`src/rtl/fifo_byte_drain.sv`:
```
// -----------------------------------------------------------------------------
// fifo_byte_drain
//
// Read-side consumer for the shift-register FIFO. When the FIFO reports a
// pending word, it captures the oldest word from the FIFO mux output and
// issues a one-cycle pop strobe. If the upstream pushes in that cycle, the
// FIFO ignores both operations, so the strobe is repeated. The word is then
// serialised as WIDTH/8 bytes on an 8-bit valid/ready stream. The block also
// records upstream overflow attempts and counts fully transmitted words.
//
// Stream handshake: a byte transfers on a rising clock edge where m_valid_o
// and m_ready_i are both high. Once m_valid_o is raised, it and m_data_o and
// m_last_o are held until that transfer. m_valid_o never depends on
// m_ready_i.
//
// Ports
//   clk_i          clock
//   rst_i          asynchronous active-low reset
//   en_i           drain enable; gates only the start of a new word
//   fifo_pnding_i  FIFO non-empty flag (registered, lags count by a cycle)
//   fifo_full_i    FIFO full flag
//   fifo_push_i    copy of the FIFO push strobe (monitor only)
//   fifo_data_i    FIFO mux output (oldest word)
//   fifo_pop_o     pop strobe to the FIFO
//   m_data_o       byte out
//   m_valid_o      byte valid
//   m_ready_i      sink ready
//   m_last_o       high with the final byte of a word
//   busy_o         FSM not in IDLE (state visibility)
//   word_cnt_o     words fully transmitted, wraps modulo 2^16
//   ovf_o          sticky: push attempted while full
//
// All outputs are registered.
// -----------------------------------------------------------------------------
module fifo_byte_drain #(
  parameter int WIDTH     = 32,
  parameter int DEPTH     = 16,
  parameter bit MSB_FIRST = 1'b0
) (
  input  logic             clk_i,
  input  logic             rst_i,
  input  logic             en_i,
  input  logic             fifo_pnding_i,
  input  logic             fifo_full_i,
  input  logic             fifo_push_i,
  input  logic [WIDTH-1:0] fifo_data_i,
  output logic             fifo_pop_o,
  output logic [7:0]       m_data_o,
  output logic             m_valid_o,
  input  logic             m_ready_i,
  output logic             m_last_o,
  output logic             busy_o,
  output logic [15:0]      word_cnt_o,
  output logic             ovf_o
);

  if (((WIDTH % 8) != 0) || (WIDTH < 8) || (DEPTH < 1)) begin : g_bad_params
    $error("fifo_byte_drain: WIDTH must be a positive multiple of 8 and DEPTH >= 1");
  end

  localparam int NB   = WIDTH / 8;
  localparam int IDXW = (NB > 1) ? $clog2(NB) : 1;
  localparam logic [IDXW-1:0] LAST_IDX = IDXW'(NB - 1);

  localparam logic [1:0] ST_IDLE = 2'd0;
  localparam logic [1:0] ST_POP  = 2'd1;
  localparam logic [1:0] ST_SEND = 2'd2;

  logic [1:0]       state_q, state_d;
  logic [WIDTH-1:0] shift_q, shift_d;
  logic [IDXW-1:0]  idx_q, idx_d;
  logic             pop_q, pop_d;
  logic             valid_q, valid_d;
  logic             last_q, last_d;
  logic [7:0]       data_q, data_d;
  logic [15:0]      cnt_q, cnt_d;
  logic             busy_q;
  logic             ovf_q, ovf_d;

  // The byte to present next always sits at the head end of the shift
  // register; after taking it the register moves by one byte toward that end.
  logic [7:0]       head_byte;
  logic [WIDTH-1:0] shift_next;

  always_comb begin
    if (MSB_FIRST) begin
      head_byte  = shift_q[WIDTH-1 -: 8];
      shift_next = shift_q << 8;
    end else begin
      head_byte  = shift_q[7:0];
      shift_next = shift_q >> 8;
    end
  end

  always_comb begin
    state_d = state_q;
    shift_d = shift_q;
    idx_d   = idx_q;
    pop_d   = pop_q;
    valid_d = valid_q;
    last_d  = last_q;
    data_d  = data_q;
    cnt_d   = cnt_q;

    case (state_q)
      ST_IDLE: begin
        if (en_i && fifo_pnding_i) begin
          shift_d = fifo_data_i;
          idx_d   = '0;
          pop_d   = 1'b1;
          state_d = ST_POP;
        end
      end

      ST_POP: begin
        // A push in the same cycle makes the FIFO drop the pop; hold the
        // strobe for another cycle. The captured word is still the oldest.
        if (!fifo_push_i) begin
          pop_d   = 1'b0;
          valid_d = 1'b1;
          data_d  = head_byte;
          last_d  = (idx_q == LAST_IDX);
          shift_d = shift_next;
          state_d = ST_SEND;
        end
      end

      ST_SEND: begin
        if (valid_q && m_ready_i) begin
          if (last_q) begin
            valid_d = 1'b0;
            last_d  = 1'b0;
            cnt_d   = cnt_q + 16'd1;
            state_d = ST_IDLE;
          end else begin
            idx_d   = idx_q + IDXW'(1);
            data_d  = head_byte;
            last_d  = ((idx_q + IDXW'(1)) == LAST_IDX);
            shift_d = shift_next;
          end
        end
      end

      default: begin
        pop_d   = 1'b0;
        valid_d = 1'b0;
        last_d  = 1'b0;
        state_d = ST_IDLE;
      end
    endcase
  end

  // Overflow compares against the registered pop: a push that coincides with
  // our pop strobe is dropped by the FIFO, not lost to a full condition.
  assign ovf_d = ovf_q | (fifo_full_i & fifo_push_i & ~pop_q);

  always_ff @(posedge clk_i or negedge rst_i) begin
    if (!rst_i) begin
      state_q <= ST_IDLE;
      shift_q <= '0;
      idx_q   <= '0;
      pop_q   <= 1'b0;
      valid_q <= 1'b0;
      last_q  <= 1'b0;
      data_q  <= 8'd0;
      cnt_q   <= 16'd0;
      busy_q  <= 1'b0;
      ovf_q   <= 1'b0;
    end else begin
      state_q <= state_d;
      shift_q <= shift_d;
      idx_q   <= idx_d;
      pop_q   <= pop_d;
      valid_q <= valid_d;
      last_q  <= last_d;
      data_q  <= data_d;
      cnt_q   <= cnt_d;
      busy_q  <= (state_d != ST_IDLE);
      ovf_q   <= ovf_d;
    end
  end

  assign fifo_pop_o = pop_q;
  assign m_data_o   = data_q;
  assign m_valid_o  = valid_q;
  assign m_last_o   = last_q;
  assign busy_o     = busy_q;
  assign word_cnt_o = cnt_q;
  assign ovf_o      = ovf_q;

endmodule
```
`config.mk`:
```
export PLATFORM = asap7
export DESIGN_NAME = fifo_byte_drain
export DESIGN_NICKNAME = d
export VERILOG_FILES = /design/src/rtl/fifo_byte_drain.sv
export SDC_FILE = /design/constraint.sdc
export NUM_CORES = 1
export LEC_CHECK = 0
export BUFFER_PORTS_ARGS = -buffer_cell BUFx2_ASAP7_75t_R
export CORE_ASPECT_RATIO = 0.5
export CORE_MARGIN = 3
export CORE_UTILIZATION = 30
export CORNER = TC
export DETAILED_ROUTE_END_ITERATION = 10
export PLACE_DENSITY_LB_ADDON = 0.3
export SYNTH_ARGS = -nofsm -noshare
export SYNTH_HDL_FRONTEND = slang
export SYNTH_SLANG_ARGS = --single-unit
```
`constraint.sdc`:
```
# times in ps, capacitances in fF
create_clock -name clk_i -period 290 [get_ports clk_i]
set_input_delay 29 -clock clk_i [delete_from_list [all_inputs] [get_ports clk_i]]
set_output_delay 29 -clock clk_i [all_outputs]
set_load 10 [all_outputs]
```
==> metrics.md, run 1 <==
| Metric | Value |
|---|---|
| Crit path time final | `280.2 ps` |
| Setup total negative slack | `0 ps` |
| Proportion of layout cells with a drive suffix above 1 | `0.3702` |
| FF+latch area | `24.64 um^2` |
| Yosys cell types | `26` |
| I/O Pins | `68` |
| Outcome | `complete, but fails checks` |
| PwrDens | `23320 nW/um^2` |
| Slew @ Worst Pin | `102.6 ps` |
| Crit path launch type | `register` |
| Maximum clock insertion buffer count | `2` |
| Cell Rows | `33` |
| Chip width | `24.32 um` |
| CP delay by family, top | `compound AO/OA/AOI/OAI gates` |
| Xor/xnor cell area share of the yosys netlist | `0.05070` |
| Cell count after synthesis | `353` |
| Worst path slowest cell | `DFFASRHQNx1` |
| Tcrit/Tclk final | `0.9661` |
| Critical Path Sink Type | `register` |
| # nets final | `550` |
| Gr usage total | `0.03728` |
| GR Overflow Total | `0` |
| Final ANT Viol Nets | `0` |
| CTS tree | `built` |
| Starting Density | `0.3095` |
| Clk slew on worst S/H paths | `23 ps` |
| Total number of vias | `3548` |
| RSZ-0062 raised after global routing | `false` |
| Remaining DRCs | `0` |
| CP bufs+invs | `3` |
| CP Class | `register to register` |
| DIE HEIGHT | `15.16 um` |
| Max-Cap Viols | `0` |
| Post-synthesis adder-cell area fraction | `0` |
| Max VDD drop | `4.806 mV` |
| Post-Syn Area | `50.33 um^2` |
| CP required | `336 ps` |
| Worst setup margin | `9.828 ps` |
| Register area share after synthesis | `0.4896` |
| Area growth syn-to-layout | `25.26%` |
| Syn avg cell area | `0.1426 um^2` |
| Detail Placement HPWL | `878.2 um` |
| Hold Crit Class | `input pin to asynchronous set/reset pin` |
| Vias in the first global route | `3327` |
| Yosys reg bits | `65` |
| Die area | `368.6 um^2` |
| Core area | `162.6 um^2` |
| Largest net degree at the start of global routing | `50` |
| Compound-cell area share of the yosys netlist | `0.1298` |
| WHS | `-1.121 ps` |
| PostCTS Resize Cnt | `0` |
| IO Port Bufs | `67` |
| Clk root buf | `BUFx4` |
| 1st-pass router iterations | `4` |
| Area occupied by multi-input gates | `20.78 um^2` |
| Violations in the final reports | `hold timing` |
| CP cell instances | `BUFx3 -> INVx1 -> OA211x2 -> NOR3x1 -> BUFx3 -> OA21x2` |
| Num CTS Buffers | `9` |
| Largest family of logic cells by synthesized area | `simple AND/OR/NAND/NOR gates` |
| Total Wirelength | `1110 um` |
| Ys Warns | `1` |
| Clock Skew | `4.340 ps` |
| H-tree lvl count | `3` |
| Routed vias/inst | `6.096` |
| Worst Path Arrival | `326 ps` |
| Final GP Congestion | `0.5439` |
| N_diodes | `0` |
| CP peak stage delay | `57 ps` |
| FILL cells | `859` |
| Setup WS pre-CTS | `19.29 ps` |
| Fmax | `3569 MHz` |
| Most frequent CP cell | `BUFx3` |
| Global-route wire length before repair | `1728 um` |
| Maximum fanout along the worst path | `24` |
| Fin. Hold Viols | `2` |
| Worst skew pair latency | `63 ps` |
| Slew HR | `0.6794` |
| WL/cell | `1.907 um` |
| Simple-gate portion of the synthesized area | `0.2323` |
| Pleak | `41.08 nW` |
| Final setup fails | `0` |
| Fin. max-slew vios | `0` |
| DR iter-0 viols | `61` |
| Clock Sinks | `65` |
routing by layer:
layer | vias up | track usage | routed length, um
M2 | 1919 | 0.07213 | 395
M7 | - | 0 | 0
M4 | 58 | 0.01818 | 99
M6 | 0 | 0 | 0
M3 | 156 | 0.07403 | 530
M5 | 0 | 0.01822 | 85
M1 | 1415 | - | -
cell type report:
| cell class | count | area share |
|---|---|---|
| clock buffers | 11 | 0.02058 |
| clock inverters | 5 | 0.007169 |
| inverters | 66 | 0.04579 |
| multi-input cells | 199 | 0.3296 |
| flip-flops and latches | 65 | 0.3908 |
| well taps | 66 | 0.03053 |
| tie cells | 65 | 0.04510 |
| repair buffers | 105 | 0.1304 |
cells by family (layout without fill, tap and decap cells):
kind of cell	after synthesis	after routing
AO/OA/AOI/OAI	63	63
XOR/XNOR	15	15
buffers and inverters	88	187
other	1	65
AND/OR/NAND/NOR	121	121
flip-flops	65	65
where the power goes:
part	internal (mW)	switching [mW]	total, mW	leakage (nW)
sequential	0.413	0.0618	0.475	11.6
clock	0.0902	0.107	0.197	2.16
combinational	0.359	0.440	0.799	27.3
tightest hold or removal path: stages:
cell and delay (ps):
BUFx2 13, BUFx2 19, BUFx6f 32
cell usage after synthesis (all sizes together):
master,count,area [um^2]
INV,66,2.887
DFFASRHQN,65,24.64
OA21,32,3.266
OR5,29,3.383
AND2,27,2.362
NOR2,25,2.187
BUF,22,1.983
AO21,16,1.400
XNOR2,15,2.552
OR3,10,0.8748
OR4,10,1.021
AO22,8,1.050
AND3,6,0.5249
NAND2,5,0.4374
OR2,5,0.4374
AND4,3,0.3062
OAI21,3,0.3499
AOI21,2,0.2333
AO32,1,0.1166
NOR3,1,0.1604
OA211,1,0.1166
TIEHI,1,0.04374
flip-flops by register name, indices dropped and copies added, names as in the netlist:
| register | cells |
|---|---|
| m_valid_o | 1 |
| fifo_pop_o | 1 |
| busy_o | 1 |
| idx_q | 2 |
| ovf_o | 1 |
| state_q | 2 |
| shift_q | 32 |
| m_data_o | 8 |
| word_cnt_o | 16 |
| m_last_o | 1 |
worst paths after layout:
check / start / endpoint / slack (ps) / depth (start not counted)
worst max-delay path: state_q[1]$_DFF_PN0_ / shift_q[5]$_DFFE_PN0P_ / 10 / 6
worst min-delay path: rst_i / m_data_o[6]$_DFFE_PN0P_ / -1 / 3
worst max register to register: state_q[1]$_DFF_PN0_ / shift_q[5]$_DFFE_PN0P_ / 10 / 6
worst min register to register: idx_q[1]$_DFFE_PN0P_ / idx_q[1]$_DFFE_PN0P_ / 56 / 1
max in group asynchronous: rst_i / shift_q[27]$_DFFE_PN0P_ / 253 / 3
min in group clk_i: fifo_push_i / ovf_o$_DFF_PN0_ / 5 / 3
what timing repair did:
item                      in CTS  in global routing
setup buffers                  0                  0
hold endpoints to repair      25                  0
hold buffers                  19                  0
stage by stage:
stage / util / power (mW) / area [um^2] / cells
finish: 0.3877 / 1.470 / 63.04 / 582
global route: 0.3877 / 1.532 / 63.04 / 582
CTS: 0.3877 / 1.482 / 63.04 / 582
detailed placement: 0.3684 / 1.285 / 59.91 / 547
global placement: 0.3684 / 1.278 / 59.91 / 547
floorplan: - / 1.171 / 53.13 / 417
cells in the final DEF (no fill, tap or decap), drive strengths merged:
cell type,instances
AND2,27
AND3,6
AND4,3
AO21,16
AO22,8
AO32,1
AOI21,2
BUF,116
DFFASRHQN,65
INV,71
NAND2,5
NOR2,25
NOR3,1
OA21,32
OA211,1
OAI21,3
OR2,5
OR3,10
OR4,10
OR5,29
TIEHI,65
XNOR2,15
(Power assumes the default switching activity.)
==> run 2, diff against run 1 <==
==> constraint.sdc (replaced) <==
# times in ps, capacitances in fF
create_clock -name clk_i -period 360 [get_ports clk_i]
set_input_delay 36 -clock clk_i [delete_from_list [all_inputs] [get_ports clk_i]]
set_output_delay 36 -clock clk_i [all_outputs]
set_load 10 [all_outputs]
==> metrics.md, run 2 (synthesized netlist as in run 1, its figures left out) <==
| Metric | Value |
|---|---|
| Outcome | `complete, but fails checks (unchanged)` |
| Violations in the final reports | `hold timing (unchanged)` |
| M4 wirelength from detailed routing | `106 um (was 99 um)` |
| Starting Density | `0.3095 (unchanged)` |
| Max-Cap Viols | `0 (unchanged)` |
| Clock Skew | `4.554 ps (was 4.340 ps)` |
| FILL cells | `840 (was 859)` |
| Total number of vias | `3438 (was 3548)` |
| WHS | `-0.4026 ps (was -1.121 ps)` |
| Commonest non-fill, non-tap cells in the layout | `BUFx2, INVx1, DFFASRHQNx1, TIEHIx1, OA21x2 (unchanged)` |
| Worst path slowest cell | `DFFASRHQNx1 (unchanged)` |
| Remaining DRCs | `0 (unchanged)` |
| Worst skew pair latency | `63 ps (about the same)` |
| Crit path launch type | `register (unchanged)` |
| CP peak stage delay | `93 ps (was 57 ps)` |
| N_diodes | `0 (unchanged)` |
| Clk root buf | `BUFx4 (unchanged)` |
| PostCTS Resize Cnt | `0 (unchanged)` |
| Chip width | `24.32 um (unchanged)` |
| DIE HEIGHT | `15.16 um (unchanged)` |
| Final cell count without fillers | `561 (was 582)` |
| Clock Sinks | `65 (unchanged)` |
| Clk slew on worst S/H paths | `23 ps (about the same)` |
| Crit path time final | `325.3 ps (was 280.2 ps)` |
| # nets final | `529 (was 550)` |
| Area growth syn-to-layout | `21.15% (was 25.26%)` |
| CP Class | `register to register (unchanged)` |
| Tcrit/Tclk final | `0.9036 (was 0.9661)` |
| Max VDD drop | `4.346 mV (was 4.806 mV)` |
| Critical Path Sink Type | `register (unchanged)` |
| Top Metal Used | `M5 (unchanged)` |
| Pleak | `38.19 nW (was 41.08 nW)` |
| Num CTS Buffers | `9 (unchanged)` |
| Cell Rows | `33 (unchanged)` |
| M3 Wirelength | `479 um (was 530 um)` |
| Worst Path Arrival | `372 ps (was 326 ps)` |
| I/O Pins | `68 (unchanged)` |
| H-tree lvl count | `3 (unchanged)` |
| Number of setup buffers added after CTS | `0 (unchanged)` |
| Die area | `368.6 um^2 (unchanged)` |
| Proportion of layout cells with a drive suffix above 1 | `0.3434 (was 0.3702)` |
| Largest net degree at the start of global routing | `66 (was 50)` |
| Hold-fix buffer count after cts | `8 (was 19)` |
| Fin. Hold Viols | `2 (unchanged)` |
| 1st-pass router iterations | `4 (unchanged)` |
| Maximum clock insertion buffer count | `2 (unchanged)` |
| IO Port Bufs | `67 (unchanged)` |
| Fmax | `3074 MHz (was 3569 MHz)` |
| Gr usage total | `0.03597 (was 0.03728)` |
| Final GP Congestion | `0.5280 (was 0.5439)` |
| Total Wirelength | `1080 um (was 1110 um)` |
| RSZ-0062 raised after global routing | `false (unchanged)` |
| Wl on M2 | `381 um (was 395 um)` |
| Fin. max-slew vios | `0 (unchanged)` |
| Area occupied by multi-input gates | `20.78 um^2 (unchanged)` |
| Detail Placement HPWL | `838.5 um (was 878.2 um)` |
| Global-route wire length before repair | `1671 um (was 1728 um)` |
| CP required | `406 ps (was 336 ps)` |
| Routed vias/inst | `6.128 (was 6.096)` |
| Placed cells | `537 (was 547)` |
| Core area | `162.6 um^2 (unchanged)` |
| Final ANT Viol Nets | `0 (unchanged)` |
| Setup total negative slack | `0 ps (unchanged)` |
| DR iter-0 viols | `37 (was 61)` |
| PwrDens | `18820 nW/um^2 (was 23320 nW/um^2)` |
| Commonest non-fill, non-tap cell in the layout | `BUFx2 (unchanged)` |
| FF+latch area | `24.64 um^2 (unchanged)` |
| Reg with most FFs | `shift_q (unchanged)` |
| Hold Crit Class | `input pin to asynchronous set/reset pin (unchanged)` |
| Slew @ Worst Pin | `273.3 ps (was 102.6 ps)` |
| Slew HR | `0.1460 (was 0.6794)` |
| CP cell instances | `INVx1 -> OR5x1 -> OR4x1 -> XNOR2x2 (was BUFx3 -> INVx1 -> OA211x2 -> NOR3x1 -> BUFx3 -> OA21x2)` |
| CTS tree | `built (unchanged)` |
| Final setup fails | `0 (unchanged)` |
| Maximum fanout along the worst path | `15 (was 24)` |
| WL/cell | `1.925 um (was 1.907 um)` |
| GR Overflow Total | `0 (unchanged)` |
| Vias in the first global route | `3268 (was 3327)` |
| Max reg flops | `32 (unchanged)` |
==> run 2: critical path, delay by kind of cell (launching register included) <==
family | cells | cell delay [ps]
xor+xnor | 1 | 30
buf+inv | 1 | 41
flops | 1 | 93
simple gates | 2 | 142
==> run 2: stage by stage <==
stage	hold slack (ps)	utilization	area (um^2)	total power, mW	setup slack, ps
2_1_floorplan	14.84	-	53.13	0.9432	73.76
3_3_place_gp	56.82	0.3616	58.80	1.007	39.75
3_5_place_dp	57.09	0.3616	58.80	1.011	35.60
4_1_cts	6.204	0.3749	60.97	1.157	35.42
5_1_grt	3.725	0.3749	60.97	1.197	21.47
6_report	-0.4026	0.3749	60.97	1.147	34.70
==> run 2: final cells by class <==
class                           instances  share of cell area
Tap cell                               66             0.03156
Inverter                               66             0.04735
Sequential cell                        65              0.4041
Clock buffer                           12             0.02080
Tie cell                               65             0.04663
Clock inverter                          4            0.005261
Multi-Input combinational cell        199              0.3407
Timing Repair Buffer                   84              0.1035
==> run 2: power by group <==
part | internal [mW] | leakage, nW | total (mW) | switching (mW)
Sequential | 0.333 | 11.6 | 0.392 | 0.0590
Clock | 0.0668 | 1.88 | 0.147 | 0.0802
Combinational | 0.269 | 24.7 | 0.608 | 0.339
Total | 0.669 | 38.2 | 1.15 | 0.478
==> run 2: worst paths after layout <==
kind,startpoint,endpoint,slack [ps],depth (start not counted)
max in group asynchronous,rst_i,shift_q[8]$_DFFE_PN0P_,277,2
setup / recovery,state_q[0]$_DFF_PN0_,word_cnt_o[6]$_DFFE_PN0P_,35,4
hold / removal,rst_i,word_cnt_o[12]$_DFFE_PN0P_,-0.4,2
min in group clk_i,fifo_data_i[24],shift_q[24]$_DFFE_PN0P_,8,3
hold reg to reg,idx_q[1]$_DFFE_PN0P_,idx_q[1]$_DFFE_PN0P_,57,1
setup reg to reg,state_q[0]$_DFF_PN0_,word_cnt_o[6]$_DFFE_PN0P_,35,4
==> run 2: layer usage <==
| metal | global-route usage | vias up |
|---|---|---|
| M4 | 0.01860 | 59 |
| M2 | 0.06940 | 1840 |
| M6 | 0 | 0 |
| M7 | 0 | - |
| M3 | 0.06622 | 167 |
| M5 | 0.02367 | 0 |
| M1 | - | 1372 |
==> run 3, diff against run 2 <==
--- a/config.mk
+++ b/config.mk
@@ -11,7 +11,9 @@
 export CORE_UTILIZATION = 30
 export CORNER = TC
 export DETAILED_ROUTE_END_ITERATION = 10
+export MAX_ROUTING_LAYER = M5
 export PLACE_DENSITY_LB_ADDON = 0.3
+export SETUP_SLACK_MARGIN = 20.0
 export SYNTH_ARGS = -nofsm -noshare
 export SYNTH_HDL_FRONTEND = slang
 export SYNTH_SLANG_ARGS = --single-unit
==> constraint.sdc (replaced) <==
# times in ps, capacitances in fF
create_clock -name clk_i -period 360 [get_ports clk_i]
set_input_delay 36 -clock clk_i [delete_from_list [all_inputs] [get_ports clk_i]]
set_output_delay 36 -clock clk_i [all_outputs]
set_load 0.5 [all_outputs]
==> metrics.md, run 3 (synthesized netlist as in run 1, its figures left out) <==
| Metric | Value |
|---|---|
| Outcome | `completed (was complete, but fails checks)` |
| Pleak | `38.89 nW (was 38.19 nW)` |
| Maximum clock insertion buffer count | `2 (unchanged)` |
| Reg2reg path depth | `4 (unchanged)` |
| Cell Rows | `33 (unchanged)` |
| Clk root buf | `BUFx4 (unchanged)` |
| N_diodes | `0 (unchanged)` |
| Vias in the first global route | `3182 (was 3268)` |
| Remaining DRCs | `0 (unchanged)` |
| Num CTS Buffers | `9 (unchanged)` |
| Crit path time final | `326.2 ps (was 325.3 ps)` |
| Maximum fanout along the worst path | `15 (unchanged)` |
| Final GP Congestion | `0.5742 (was 0.5280)` |
| Reg with most FFs | `shift_q (unchanged)` |
| Detail Placement HPWL | `829.6 um (was 838.5 um)` |
| Area growth syn-to-layout | `21.87% (was 21.15%)` |
| PostCTS Resize Cnt | `0 (unchanged)` |
| Final ANT Viol Nets | `0 (unchanged)` |
| Worst skew pair latency | `63 ps (about the same)` |
| GR Overflow Total | `0 (unchanged)` |
| Routed vias/inst | `6.021 (was 6.128)` |
| Global-route wire length before repair | `1653 um (was 1671 um)` |
| Commonest non-fill, non-tap cells in the layout | `BUFx2, INVx1, DFFASRHQNx1, TIEHIx1, OA21x2 (unchanged)` |
| Wl on M2 | `390 um (was 381 um)` |
| Worst Path Arrival | `369 ps (was 372 ps)` |
| IO Port Bufs | `67 (unchanged)` |
| Critical Path Sink Type | `register (unchanged)` |
| CTS tree | `built (unchanged)` |
| Fmax | `3065 MHz (was 3074 MHz)` |
| Placed cells | `537 (unchanged)` |
| DR iter-0 viols | `52 (was 37)` |
| Slew @ Worst Pin | `158.7 ps (was 273.3 ps)` |
| Chip width | `24.32 um (unchanged)` |
| Hold Crit Class | `input pin to register (was input pin to asynchronous set/reset pin)` |
| Tcrit/Tclk final | `0.9062 (was 0.9036)` |
| Total Wirelength | `1049 um (was 1080 um)` |
| Gr usage total | `0.04571 (was 0.03597)` |
| Clock Skew | `4.527 ps (was 4.554 ps)` |
| Proportion of layout cells with a drive suffix above 1 | `0.3434 (unchanged)` |
| CP startpoint | `state_q[0]$_DFF_PN0_ (unchanged)` |
| Crit path launch type | `register (unchanged)` |
| CP Class | `register to register (unchanged)` |
| Largest net degree at the start of global routing | `49 (was 66)` |
| CP required | `403 ps (was 406 ps)` |
| Slew HR | `0.5040 (was 0.1460)` |
| Reg2Reg Setup Slack | `34 ps (was 35 ps)` |
| Commonest non-fill, non-tap cell in the layout | `BUFx2 (unchanged)` |
| Setup total negative slack | `0 ps (unchanged)` |
| Max VDD drop | `4.433 mV (was 4.346 mV)` |
| I/O Pins | `68 (unchanged)` |
| 1st-pass router iterations | `4 (unchanged)` |
| # nets final | `530 (was 529)` |
| Final setup fails | `0 (unchanged)` |
| Starting Density | `0.3095 (unchanged)` |
| PwrDens | `17170 nW/um^2 (was 18820 nW/um^2)` |
| R2r startpoint | `state_q[0]$_DFF_PN0_ (unchanged)` |
| Fin. Hold Viols | `0 (was 2)` |
| Core area | `162.6 um^2 (unchanged)` |
| M4 wirelength from detailed routing | `87 um (was 106 um)` |
| Total number of vias | `3378 (was 3438)` |
| Fin. max-slew vios | `0 (unchanged)` |
| Max-Cap Viols | `0 (unchanged)` |
| DIE HEIGHT | `15.16 um (unchanged)` |
| Max reg flops | `32 (unchanged)` |
| Hold Path Origin | `fifo_full_i` |
| RSZ-0062 raised after global routing | `false (unchanged)` |
| R2r endpoint | `word_cnt_o[15]$_DFFE_PN0P_ (was word_cnt_o[6]$_DFFE_PN0P_)` |
| H-tree lvl count | `3 (unchanged)` |
| M3 Wirelength | `473 um (was 479 um)` |
| CP Capture Point | `word_cnt_o[15]$_DFFE_PN0P_ (was word_cnt_o[6]$_DFFE_PN0P_)` |
| WL/cell | `1.870 um (was 1.925 um)` |
| Clk slew on worst S/H paths | `21 ps (was 23 ps)` |
| Die area | `368.6 um^2 (unchanged)` |
| Final cell count without fillers | `561 (unchanged)` |
| Clock Sinks | `65 (unchanged)` |
## run 3: changes by cell type in the layout (fill, tap and decap cells not counted)
cell / change
BUFx3: -2
BUFx10: +1
BUFx6f: +2
BUFx2: -1
INVx3: -2
BUFx8: +1
INVx4: +1
## run 3: final cells by class
class                   count  area (um^2)
multi-input cells         199        20.78
clock buffers              12        1.502
clock inverters             3       0.2624
repair buffers             85        6.503
well taps                  66        1.925
flip-flops and latches     65        24.64
tie cells                  65        2.843
inverters                  66        2.887
fillers                   861        101.3
## run 3: repair_timing
action | CTS | global route
setup buffers | 0 | 0
hold buffers | 9 | 0
endpoints found under the hold margin | 19 | 0
## run 3: worst max-delay path: stages, from the launching register on
cell and delay, ps:
DFFASRHQNx1 92, INVx1 41, OR5x1 93, OR5x1 63, XNOR2x1 15
## run 3: layer usage
| metal | vias to the layer above | global-route usage | part of all wire |
|---|---|---|---|
| M7 | - | - | 0 |
| M5 | 0 | 0.02084 | 0.093 |
| M6 | 0 | - | 0 |
| M3 | 130 | 0.06687 | 0.45 |
| M2 | 1812 | 0.06845 | 0.37 |
| M4 | 61 | 0.01682 | 0.083 |
| M1 | 1375 | - | - |
## run 3: worst min path at each step
stage	end	depth (start not counted)	slack [ps]
after global placement	idx_q[1]$_DFFE_PN0P_	1	57
after CTS	ovf_o$_DFF_PN0_	3	6
final	ovf_o$_DFF_PN0_	3	9
after global routing	ovf_o$_DFF_PN0_	3	5
after detailed placement	idx_q[1]$_DFFE_PN0P_	1	57
after floorplan	busy_o$_DFF_PN0_	0	15
## run 3: where the power goes
group	total, mW	internal (mW)	switching [mW]
clock	0.160	0.0813	0.0786
sequential	0.392	0.333	0.0591
combinational	0.501	0.268	0.233
total	1.05	0.682	0.371
## run 3: stage by stage
stage	total power, mW	setup WS, ps	hold WS [ps]	util	instance area, um^2
6_report	1.053	33.76	8.741	0.3772	61.34
4_1_cts	1.065	35.09	6.344	0.3772	61.34
5_1_grt	1.104	20.16	5.183	0.3772	61.34
3_3_place_gp	0.9019	39.76	56.79	0.3623	58.92
2_1_floorplan	0.8395	91.41	14.84	-	53.13
3_5_place_dp	0.9053	34.50	57.48	0.3623	58.92
